### src/rtl/ascon_bdi_packer.sv
`default_nettype none
// ============================================================================
// Module   : ascon_bdi_packer
// Brief    : Packs a tagged byte stream into CCW-bit BDI words with a one-word
//            holding register toward the Ascon core.
// Revision : 1.0
// ============================================================================
module ascon_bdi_packer #(
    parameter int CCW = 32
) (
    input  logic             clk,
    input  logic             rst,
    input  logic [7:0]       in_data,
    input  logic             in_valid,
    output logic             in_ready,
    input  logic [3:0]       in_type,
    input  logic             in_last,
    input  logic             in_final,
    input  logic             in_empty,
    output logic [CCW-1:0]   bdi,
    output logic [CCW/8-1:0] bdi_valid,
    input  logic             bdi_ready,
    output logic [3:0]       bdi_type,
    output logic             bdi_eot,
    output logic             bdi_eoi,
    output logic             empty_eoi,
    output logic             busy
);

    localparam int CCWD8  = CCW / 8;
    localparam int c_CNTW = $clog2(CCWD8 + 1);

    typedef enum logic {S_FILL = 1'b0, S_PENDING = 1'b1} asm_state_t;
    typedef enum logic {S_EMPTY = 1'b0, S_FULL = 1'b1} hold_state_t;

    asm_state_t        r_asm_st;
    hold_state_t       r_hold_st;
    logic [c_CNTW-1:0] r_cnt;
    logic [CCW-1:0]    r_data;
    logic [3:0]        r_type;
    logic              r_eot;
    logic              r_eoi;
    logic [CCW-1:0]    r_bdi;
    logic [CCWD8-1:0]  r_mask;
    logic [3:0]        r_btype;
    logic              r_beot;
    logic              r_beoi;
    logic              r_empty_eoi;

    logic              w_drain;
    logic              w_move;
    logic              w_acc;
    logic              w_is_data;
    logic              w_mkr;
    logic [c_CNTW-1:0] w_base_cnt;
    logic [c_CNTW-1:0] w_new_cnt;
    logic [CCW-1:0]    w_new_data;
    logic [3:0]        w_type;
    logic              w_cmpl;
    logic              w_load_new;

    function automatic logic [CCWD8-1:0] f_mask(input logic [c_CNTW-1:0] n);
        logic [CCWD8-1:0] m;
        for (int i = 0; i < CCWD8; i++) begin
            m[i] = (c_CNTW'(i) < n);
        end
        return m;
    endfunction

    assign w_drain  = (r_hold_st == S_FULL) && bdi_ready;
    assign w_move   = (r_asm_st == S_PENDING) && w_drain;
    assign in_ready = !rst && !((r_asm_st == S_PENDING) && (r_hold_st == S_FULL) && !bdi_ready);
    assign w_acc    = in_valid && in_ready;
    assign w_is_data = w_acc && !in_empty;
    assign w_mkr    = w_acc && in_empty && in_last;

    // A pending word leaving this cycle frees the assembly for the incoming byte
    assign w_base_cnt = w_move ? '0 : r_cnt;
    assign w_new_cnt  = w_base_cnt + c_CNTW'(w_is_data);
    assign w_type     = (w_base_cnt == '0) ? in_type : r_type;

    always_comb begin
        w_new_data = w_move ? '0 : r_data;
        for (int i = 0; i < CCWD8; i++) begin
            if (w_is_data && (w_base_cnt == c_CNTW'(i))) begin
                w_new_data[8*i +: 8] = in_data;
            end
        end
    end

    assign w_cmpl = (w_is_data && ((w_new_cnt == c_CNTW'(CCWD8)) || in_last))
                  || (w_mkr && (w_base_cnt != '0));
    assign w_load_new = w_cmpl && !w_move && ((r_hold_st == S_EMPTY) || w_drain);

    always_ff @(posedge clk) begin
        if (rst) begin
            r_asm_st    <= S_FILL;
            r_hold_st   <= S_EMPTY;
            r_cnt       <= '0;
            r_data      <= '0;
            r_type      <= '0;
            r_eot       <= 1'b0;
            r_eoi       <= 1'b0;
            r_bdi       <= '0;
            r_mask      <= '0;
            r_btype     <= '0;
            r_beot      <= 1'b0;
            r_beoi      <= 1'b0;
            r_empty_eoi <= 1'b0;
        end else begin
            r_empty_eoi <= w_mkr && in_final && (w_base_cnt == '0);

            if (w_move) begin
                r_hold_st <= S_FULL;
                r_bdi     <= r_data;
                r_mask    <= f_mask(r_cnt);
                r_btype   <= r_type;
                r_beot    <= r_eot;
                r_beoi    <= r_eoi;
            end else if (w_load_new) begin
                r_hold_st <= S_FULL;
                r_bdi     <= w_new_data;
                r_mask    <= f_mask(w_new_cnt);
                r_btype   <= w_type;
                r_beot    <= in_last;
                r_beoi    <= in_last && in_final;
            end else if (w_drain) begin
                r_hold_st <= S_EMPTY;
                r_bdi     <= '0;
                r_mask    <= '0;
                r_btype   <= '0;
                r_beot    <= 1'b0;
                r_beoi    <= 1'b0;
            end

            if (w_load_new) begin
                r_asm_st <= S_FILL;
                r_cnt    <= '0;
                r_data   <= '0;
            end else if (w_cmpl) begin
                // Holding register blocked: park the finished word until it drains
                r_asm_st <= S_PENDING;
                r_cnt    <= w_new_cnt;
                r_data   <= w_new_data;
                r_type   <= w_type;
                r_eot    <= in_last;
                r_eoi    <= in_last && in_final;
            end else begin
                r_asm_st <= w_move ? S_FILL : r_asm_st;
                r_cnt    <= w_new_cnt;
                r_data   <= w_new_data;
                if (w_is_data) begin
                    r_type <= w_type;
                end
            end
        end
    end

    assign bdi       = r_bdi;
    assign bdi_valid = r_mask;
    assign bdi_type  = r_btype;
    assign bdi_eot   = r_beot;
    assign bdi_eoi   = r_beoi;
    assign empty_eoi = r_empty_eoi;
    assign busy      = (r_cnt != '0) || (r_asm_st == S_PENDING) || (r_hold_st == S_FULL);

endmodule
`default_nettype wire

### config.mk
export PLATFORM = asap7
export DESIGN_NAME = ascon_bdi_packer
export DESIGN_NICKNAME = d
export VERILOG_FILES = /design/src/rtl/ascon_bdi_packer.sv
export SDC_FILE = /design/constraint.sdc
export NUM_CORES = 1
export LEC_CHECK = 0
export BUFFER_PORTS_ARGS = -buffer_cell BUFx4_ASAP7_75t_R
export CAP_MARGIN = 40
export CORE_MARGIN = 0.5
export CORE_UTILIZATION = 45
export CORNER = BC
export CTS_CLUSTER_SIZE = 24
export DETAILED_ROUTE_END_ITERATION = 6
export PLACE_DENSITY = 0.66
export SLEW_MARGIN = 20
export SYNTH_ARGS = -nofsm -noshare
export SYNTH_HDL_FRONTEND = slang
export SYNTH_SLANG_ARGS = --single-unit
export TNS_END_PERCENT = 100
### constraint.sdc
# times in ps, capacitances in fF
create_clock -name clk -period 258 [get_ports clk]
set_clock_uncertainty 10 [all_clocks]
set_input_delay 0 -clock clk [delete_from_list [all_inputs] [get_ports clk]]
set_output_delay 0 -clock clk [all_outputs]
set_load 2 [all_outputs]
==> impl_metrics.env, run 1 <==
export IMPL_worst_ep_arrival_time_ps=277
export IMPL_dp_cells=648
export IMPL_syn_inst=517
export IMPL_worstReg2RegStart="r_hold_st"
export IMPL_critPathMaxFanout=42
export IMPL_maxCapViolations=0
export IMPL_synth_distinct_cells=37
export IMPL_tightest_slew_ps=106.1
export IMPL_hpwl_um=986.6
export IMPL_num_rows=45
export IMPL_slowest_stage="DFFHQNx2"
export IMPL_port_buffers=63
export IMPL_worst_path_most_repeated_cell="OA211x2"
export IMPL_htreeDepth=3
export IMPL_fin_ws_ps=7.836
export IMPL_grt_pass1_vias=4676
export IMPL_hp_start="in_data[1]"
export IMPL_die_y_um=13.35
export IMPL_fin_setup_tns_ps=0
export IMPL_power_per_cell_area_nw_per_um2=15040
export IMPL_yosysSeqAreaShare_pct=36.53
export IMPL_crit_type="reg -> reg"
export IMPL_drtAntennaViolNets=0
export IMPL_min_period_ps=250.2
export IMPL_end_kind="flip-flop"
export IMPL_start_util_pct=46.10
export IMPL_clk_pin_slew_ps=21
export IMPL_num_io_pins=64
export IMPL_period_share_pct=96.96
export IMPL_totalWireLength_um=1473
export IMPL_cts_buffers=9
export IMPL_ir_drop_mv=3.913
export IMPL_synth_top_area_share_pct=36.53
export IMPL_drc=0
export IMPL_required_ps=285
export IMPL_cts_sinks=86
export IMPL_synth_common_cells="DFFHQNx1, INVx1, OR3x1"
export IMPL_fp_dieArea_um2=178.2
export IMPL_synthTopCellsByArea="DFFHQNx1, AOI211x1, OA211x2"
export IMPL_synth_top_cell_by_area="DFFHQNx1"
export IMPL_clock_latency_ps=49
export IMPL_clockRootBuffer="BUFx4"
export IMPL_synth_nets=536
export IMPL_clockBufferDepth=2
export IMPL_ys_warn_count=1
export IMPL_critPathMaxStageDelay_ps=56
export IMPL_antenna_cells=0
export IMPL_grt_pass1_wl_um=2329
export IMPL_hold_path_end="r_data[17]"
export IMPL_postSynthAreaPerCell_um2=0.1328
export IMPL_outcome="finished clean"
export IMPL_syn_area_um2=68.66
export IMPL_cts_tree="done"
export IMPL_wl_per_cell_um=2.066
export IMPL_layout_cells_non_filler=713
export IMPL_viasPerCell=7.360
export IMPL_rr_worst_depth=7
export IMPL_utilization_pct=55.54
export IMPL_final_max_slew_violation_count=0
export IMPL_path_buf_inv=1
export IMPL_path_delay_family="compound AO/OA/AOI/OAI gates"
export IMPL_grt_use_total_pct=10.29
export IMPL_place_gp_congestion=0.5729
export IMPL_max_freq_ghz=3.997
export IMPL_rr_endpoint="bdi[14]"
export IMPL_synth_most_common_cell="DFFHQNx1"
export IMPL_hold_viol=0
export IMPL_core_region_area_um2=148.9
export IMPL_leakage_nw=50.83
export IMPL_place_ws_ps=0.8360
export IMPL_max_slew_margin_pct=66.85
export IMPL_area_delta_synth_final_pct=20.47
export IMPL_hold_class="in -> reg"
export IMPL_ff2ff_setup_slack_ps=8
export IMPL_min_path_cells=5
export IMPL_grt_max_degree=43
export IMPL_start_kind="flip-flop"
export IMPL_nNetsFinal=637
export IMPL_first_pass_iters=4
export IMPL_grt_overflow=0
export IMPL_path_cells="OR2x2 > OA211x2 > AO221x2 > AO31x2 > BUFx6f > OA211x2 > AOI211x1"
export IMPL_power_mw=1.244
export IMPL_layout_drive_gt1_share_pct=37.72
export IMPL_synthFlopType="DFFHQNx1"
export IMPL_ys_seq_elements=86
export IMPL_vias=5248
export IMPL_async_flop_share_pct=0
export IMPL_die_w_um=13.35
export IMPL_setup_viol=0
export IMPL_dr_first_iter_drc_count=133
## area by class of cell
class,instances,area [um^2]
Fill cell,732,66.22
Multi-Input combinational cell,316,36.16
Sequential cell,86,25.11
Timing Repair Buffer,136,12.35
Clock buffer,15,3.135
Inverter,69,3.018
Tap cell,90,2.624
Clock inverter,1,0.3208
## layer usage
metal  share of wire (%)  wire [um]  GRT usage [%]
M2                    39        577          25.19
M3                    48        708          19.22
M4                    10        148          2.534
M5                   2.6         39          3.301
M6                     0          0              0
M7                     0          0              0
## metrics by stage
stage | hold WS [ps] | instance area [um^2]
2_1_floorplan | -7.242 | 68.66
3_3_place_gp | 14.67 | 75.44
3_5_place_dp | 14.86 | 75.44
4_1_cts | 1.787 | 82.11
5_1_grt | 1.973 | 82.71
6_report | 3.490 | 82.71
## registers in the layout, summed over array words and instances, names as in the netlist
name and flops:
r_eoi 1, r_data 32, r_cnt 3, bdi 32, r_type 4, r_hold_st 1
empty_eoi 1, bdi_valid 4, bdi_type 4, r_eot 1, bdi_eot 1, bdi_eoi 1
r_asm_st 1
## what timing repair did
item,4_1_cts,5_1_grt
gates resized for setup,1,2
endpoints found under the hold margin,83,0
hold buffers,44,0
endpoints found under the setup margin,29,47
setup buffers,0,4
cloned,0,1
pin swaps,0,5
## logic make-up (layout without fill, tap and decap cells)
family	count (synthesis)	in the layout	share of synthesized area, %
AO/OA/AOI/OAI	169	169	31.85
AND/OR/NAND/NOR	145	146	20.32
buffers and inverters	116	221	11.06
flip-flops	86	86	36.53
XOR/XNOR	1	1	0.2336
## layout by cell type (no fill, tap or decap), types with 2 or more instances in the layout
cell      synthesis  layout
DFFHQNx1         86      84
BUFx4             0      72
INVx1            69      69
OR3x1            46      46
BUFx2            26      44
NOR2x1           35      35
OA211x2          35      35
AO21x1           33      33
AOI211x1         30      30
OA21x2           27      27
BUFx3             8      26
AND3x1           15      15
NAND2x1          13      14
AOI221x1         13      13
OAI21x1          10      10
AO221x1           8       8
AOI22x1           8       8
NAND3x1           8       8
AND2x2            7       7
AND4x1            4       4
BUFx24            0       4
OR4x1             3       3
OR2x2             4       3
BUFx6f           11       3
OR5x1             2       2
AND5x1            2       2
AOI21x1           2       2
BUFx12            0       2
DFFHQNx2          0       2
## power breakdown
group	leakage (nW)	total, mW	internal (mW)	switching [mW]
clock	3.06	0.541	0.344	0.196
sequential	14.2	0.537	0.524	0.0126
combinational	33.5	0.167	0.0822	0.0847
## how the worst max path moves through the flow
stage / from / end / slack, ps / depth (start not counted)
finish: r_hold_st / bdi[14] / 8 / 7
global route: r_hold_st / bdi_type[2] / -0.8 / 10
CTS: r_hold_st / bdi[1] / 1 / 7
detailed placement: r_asm_st / bdi[12] / 0.8 / 7
global placement: r_asm_st / bdi[27] / 3 / 7
floorplan: r_hold_st / bdi_valid[2] / 13 / 9
## worst register-to-register path, stage delays in order, from the launching register on
cell and delay [ps]:
DFFHQNx2 56, OR2x2 25, OA211x2 25, AO221x2 31, AO31x2 17, BUFx6f 21
OA211x2 42, AOI211x1 11
Note: power is estimated with default switching activity, not from simulation.
==> run 2, diff against run 1 <==
--- a/config.mk
+++ b/config.mk
@@ -12,6 +12,7 @@
 export CORNER = BC
 export CTS_CLUSTER_SIZE = 24
 export DETAILED_ROUTE_END_ITERATION = 6
+export MAX_ROUTING_LAYER = M5
 export PLACE_DENSITY = 0.66
 export SLEW_MARGIN = 20
 export SYNTH_ARGS = -nofsm -noshare
==> run 2 against run 1 <==
Compared with the run above:
- the run now ends with negative setup slack unresolved
- final area decreased by 3.0%
- via count decreased by 0.91%
- flip-flop and latch count unchanged
- die area stayed put
- critical endpoint is now r_data[13]
- largest power group is now sequential cells
==> impl_metrics.env, run 2 (synthesized netlist as in run 1, its figures left out) <==
export IMPL_crit_type="reg -> reg"
export IMPL_combPwrFrac_pct=16.8
export IMPL_die_w_um=13.35
export IMPL_violations="negative setup slack"
export IMPL_hold_class="in -> reg"
export IMPL_cts_sinks=86
export IMPL_setup_viol=5
export IMPL_layout_cells_non_filler=708
export IMPL_area_delta_synth_final_pct=16.88
export IMPL_grt_use_total_pct=13.26
export IMPL_outcome="finished with violations"
export IMPL_grt_pass1_wl_um=2327
export IMPL_start_kind="flip-flop"
export IMPL_port_buffers=63
export IMPL_grt_max_degree=43
export IMPL_maxCapViolations=0
export IMPL_num_rows=45
export IMPL_switching_share_pct=26.89
export IMPL_fin_area_um2=80.25
export IMPL_core_region_area_um2=148.9
export IMPL_tightest_slew_ps=123.9
export IMPL_ir_drop_mv=3.108
export IMPL_grt_pass1_vias=4778
export IMPL_pwr_share_seq_pct=54.5
export IMPL_clock_latency_ps=48
export IMPL_fp_dieArea_um2=178.2
export IMPL_cts_tree="done"
export IMPL_hold_viol=0
export IMPL_final_max_slew_violation_count=0
export IMPL_dr_first_iter_drc_count=192
export IMPL_max_freq_ghz=3.868
export IMPL_num_io_pins=64
export IMPL_wl_per_cell_um=2.052
export IMPL_clk_pin_slew_ps=20
export IMPL_totalWireLength_um=1453
export IMPL_viasPerCell=7.345
export IMPL_drc=0
export IMPL_vias=5200
export IMPL_start_util_pct=46.10
export IMPL_required_ps=292
export IMPL_utilization_pct=53.88
export IMPL_drtAntennaViolNets=0
export IMPL_end_kind="flip-flop"
export IMPL_fillers=729
export IMPL_cts_buffers=9
export IMPL_placed_area_um2=75.44
export IMPL_max_slew_margin_pct=61.27
export IMPL_htreeDepth=3
export IMPL_clockBufferDepth=2
export IMPL_hpwl_um=1002
export IMPL_power_per_cell_area_nw_per_um2=12290
export IMPL_grt_overflow=0
export IMPL_nNetsFinal=633
export IMPL_first_pass_iters=4
export IMPL_intPower_mw=0.7208
export IMPL_antenna_cells=0
export IMPL_critPathMaxFanout=26
export IMPL_switchingPower_mw=0.2652
export IMPL_power_mw=0.9860
export IMPL_place_ws_ps=-1.246
export IMPL_final_cell_mix="DFFHQNx1, BUFx4, INVx1"
export IMPL_place_gp_congestion=0.6136
export IMPL_clockRootBuffer="BUFx4"
export IMPL_die_y_um=13.35
export IMPL_clockPowerShare_pct=28.7
export IMPL_dp_cells=648
export IMPL_period_share_pct=100.2
export IMPL_min_period_ps=258.5
export IMPL_worst_ep_arrival_time_ps=292
export IMPL_fin_ws_ps=-0.5181
export IMPL_layout_drive_gt1_share_pct=37.38
export IMPL_rsz0062_at_grt="yes"
export IMPL_final_common_cell="DFFHQNx1"
export IMPL_ff2ff_setup_slack_ps=-0.5
export IMPL_leakage_nw=48.31
run 2: cell types whose count changed in the layout (fill, tap and decap cells not counted):
cell and delta:
INVx3 +1, BUFx2 +2, BUFx12 -2, OR2x6 -1, CKINVDCx5p33 -1, BUFx3 -1
OR2x2 +1, BUFx24 -4, NAND2x1 -1, BUFx4f +1
run 2: final cells by class:
type	instances	area, um^2	area share, %
flip-flops and latches	86	25.11	31.29
clock buffers	14	1.327	1.653
inverters	69	3.018	3.761
repair buffers	133	12.12	15.10
clock inverters	1	0.07290	0.09084
multi-input cells	315	35.98	44.84
well taps	90	2.624	3.270
run 2: layer usage:
| metal | track usage [%] | vias up | wire (um) | share of wire [%] |
|---|---|---|---|---|
| M6 | - | 0 | 0 | 0 |
| M1 | - | 2020 | - | - |
| M4 | 2.758 | 51 | 123 | 8.5 |
| M7 | - | - | 0 | 0 |
| M3 | 19.67 | 334 | 698 | 48 |
| M5 | 2.786 | 0 | 36 | 2.5 |
| M2 | 24.54 | 2795 | 596 | 41 |
run 2: critical path, cell delays in order, from the launching register on:
cell and delay (ps):
DFFHQNx2 53, BUFx3 17, AO21x1 16, AND4x1 26, OAI21x1 18, OR2x2 28
NAND2x2 44, NOR2x1 22
run 2: timing repair:
item	in CTS	in global routing
hold endpoints to repair	83	0
pin swaps	0	2
resized for setup	2	0
setup buffers	1	2
setup endpoints to repair	29	39
hold buffers	42	0
run 2: power groups by stage:
stage	clock network [mW]	logic, mW	registers [mW]
3_3_place_gp	0	0.150	0.557
3_5_place_dp	0	0.150	0.557
5_1_grt	0.301	0.172	0.538
2_1_floorplan	0	0.111	0.555
4_1_cts	0.286	0.165	0.538
6_report	0.283	0.165	0.538
run 2: through the flow:
step           TNS [ps]  hold slack [ps]
2_1_floorplan         0           -7.242
4_1_cts               0            1.343
3_3_place_gp          0            14.69
5_1_grt          -6.771            1.606
6_report        -0.8085            2.644
3_5_place_dp     -3.833            14.71
run 2: path summary, 6_finish.rpt:
check	startpoint	endpoint	cells past startpoint
max	r_hold_st	r_data[13]	7
min	in_data[7]	r_data[31]	6
min reg2reg	bdi[13]	bdi[13]	1
max reg2reg	r_hold_st	r_data[13]	7
==> run 3, diff against run 2 <==
--- a/config.mk
+++ b/config.mk
@@ -5,8 +5,8 @@
 export SDC_FILE = /design/constraint.sdc
 export NUM_CORES = 1
 export LEC_CHECK = 0
-export BUFFER_PORTS_ARGS = -buffer_cell BUFx4_ASAP7_75t_R
-export CAP_MARGIN = 40
+export BUFFER_PORTS_ARGS = -buffer_cell BUFx2_ASAP7_75t_R
+export CAP_MARGIN = 20
 export CORE_MARGIN = 0.5
 export CORE_UTILIZATION = 45
 export CORNER = BC
==> run 3 against run 2 <==
Compared with the run above:
- the flow now finishes without violations
- non-clock buffer count grew 24
- combinational power is essentially flat
- sequential share of layout area shrank 0.21 points
- setup slack gained 7.9 ps
- routed wire length grew 4.5%
- fmax grew 3.2%
- global-route usage grew 0.64 points
- via count grew 1.3%
- cell count grew 3.5%
- die area is the same
- critical endpoint is now bdi[15]
- highest routed layer unchanged
==> impl_metrics.env, run 3 (synthesized netlist as in run 1, its figures left out) <==
export IMPL_multi_input_area_um2=35.98
export IMPL_final_common_cell="BUFx2"
export IMPL_cts_sinks=86
export IMPL_path_cells="NOR3x1 > OR4x1 > AO221x2 > AO31x2 > BUFx3 > OA211x2 > AOI211x1"
export IMPL_hold_viol=0
export IMPL_maxCapViolations=0
export IMPL_clock_latency_ps=50
export IMPL_antenna_cells=0
export IMPL_power_mw=1.046
export IMPL_leakage_nw=47.81
export IMPL_num_rows=45
export IMPL_core_region_area_um2=148.9
export IMPL_tightest_slew_ps=122.7
export IMPL_fillers=771
export IMPL_clockRootBuffer="BUFx4"
export IMPL_rsz0062_at_grt="no"
export IMPL_path_buf_inv=1
export IMPL_die_w_um=13.35
export IMPL_slowest_stage="DFFHQNx2"
export IMPL_drt_m2_wl_um=600
export IMPL_hold_class="in -> reg"
export IMPL_first_pass_iters=3
export IMPL_critPathMaxStageDelay_ps=55
export IMPL_drc=0
export IMPL_wl_per_cell_um=2.071
export IMPL_setup_viol=0
export IMPL_grt_use_total_pct=13.90
export IMPL_cts_tree="done"
export IMPL_wl_m3_um=750
export IMPL_placed_area_um2=73.92
export IMPL_power_per_cell_area_nw_per_um2=12940
export IMPL_critPathMaxFanout=16
export IMPL_dr_first_iter_drc_count=107
export IMPL_crit_type="reg -> reg"
export IMPL_regArea_um2=25.11
export IMPL_fin_setup_tns_ps=0
export IMPL_grt_pass1_vias=4949
export IMPL_grt_pass1_wl_um=2429
export IMPL_grt_max_degree=43
export IMPL_viasPerCell=7.187
export IMPL_period_share_pct=97.13
export IMPL_area_delta_synth_final_pct=17.69
export IMPL_place_gp_congestion=0.5953
export IMPL_totalWireLength_um=1518
export IMPL_min_period_ps=250.6
export IMPL_ff2ff_setup_slack_ps=7
export IMPL_ir_drop_mv=3.281
export IMPL_num_io_pins=64
export IMPL_grt_overflow=0
export IMPL_hpwl_um=1005
export IMPL_max_slew_margin_pct=61.65
export IMPL_final_cell_mix="BUFx2, DFFHQNx1, INVx1"
export IMPL_fin_area_um2=80.80
export IMPL_nNetsFinal=657
export IMPL_final_max_slew_violation_count=0
export IMPL_start_util_pct=46.10
export IMPL_die_y_um=13.35
export IMPL_clockBufferDepth=2
export IMPL_required_ps=284
export IMPL_m4_length_um=136
export IMPL_path_delay_family="compound AO/OA/AOI/OAI gates"
export IMPL_htreeDepth=3
export IMPL_cts_buffers=9
export IMPL_end_kind="flip-flop"
export IMPL_worst_ep_arrival_time_ps=277
export IMPL_fp_dieArea_um2=178.2
export IMPL_vias=5268
export IMPL_outcome="finished clean"
export IMPL_clk_pin_slew_ps=21
export IMPL_max_freq_ghz=3.991
export IMPL_port_buffers=63
export IMPL_layout_drive_gt1_share_pct=39.81
export IMPL_drtAntennaViolNets=0
export IMPL_start_kind="flip-flop"
[run 3: cell count changes in the layout (fill, tap and decap cells not counted)]
cell / before / now
BUFx2: 46 / 130
BUFx4: 72 / 9
BUFx3: 25 / 22
BUFx6f: 3 / 6
INVx3: 1 / 3
BUFx24: 0 / 1
INVx5: 0 / 1
[run 3: worst min-delay path: cells and delay by family]
family	cells	cell delay, ps
buffers and inverters	5	67
AOI/OAI and AO/OA	1	7
[run 3: final timing paths]
| path | start | end | cells past startpoint |
|---|---|---|---|
| worst max-delay path | r_asm_st | bdi[15] | 7 |
| worst min-delay path | rst | bdi[31] | 6 |
| worst max register to register | r_asm_st | bdi[15] | 7 |
| worst min register to register | bdi[26] | bdi[26] | 1 |
[run 3: layout make-up]
cell class	count	area share, %
well taps	90	3.248
repair buffers	157	15.10
inverters	69	3.735
flip-flops and latches	86	31.07
clock inverters	4	0.3970
multi-input cells	315	44.53
clock buffers	12	1.913
[run 3: layer usage]
layer | GRT usage (%) | up-vias | part of all wire, %
M4 | 3.028 | 48 | 9.0
M3 | 21.54 | 297 | 49
M2 | 25.02 | 2854 | 40
M6 | - | 0 | 0
M1 | - | 2069 | -
M7 | - | - | 0
M5 | 2.364 | 0 | 2.0
[run 3: power by group]
part / total (mW) / switching [mW] / internal, mW
clock: 0.345 / 0.187 / 0.158
combinational: 0.164 / 0.0871 / 0.0765
sequential: 0.537 / 0.0129 / 0.524
[run 3: what timing repair did]
action	4_1_cts	5_1_grt
gates cloned	0	0
hold buffers	66	0
endpoints found under the setup margin	3	8
resized for setup	1	1
setup buffers	0	2
pin swaps	0	1
endpoints found under the hold margin	72	0
[run 3: stage by stage]
step	setup slack, ps	hold slack (ps)	util (%)	cells
after floorplan	12.70	-7.242	-	517
after global placement	9.431	8.253	49.63	649
after detailed placement	5.525	8.329	49.63	649
after CTS	5.325	0.8194	54.13	731
after global routing	0.3718	1.435	54.25	733
final	7.413	2.701	54.25	733
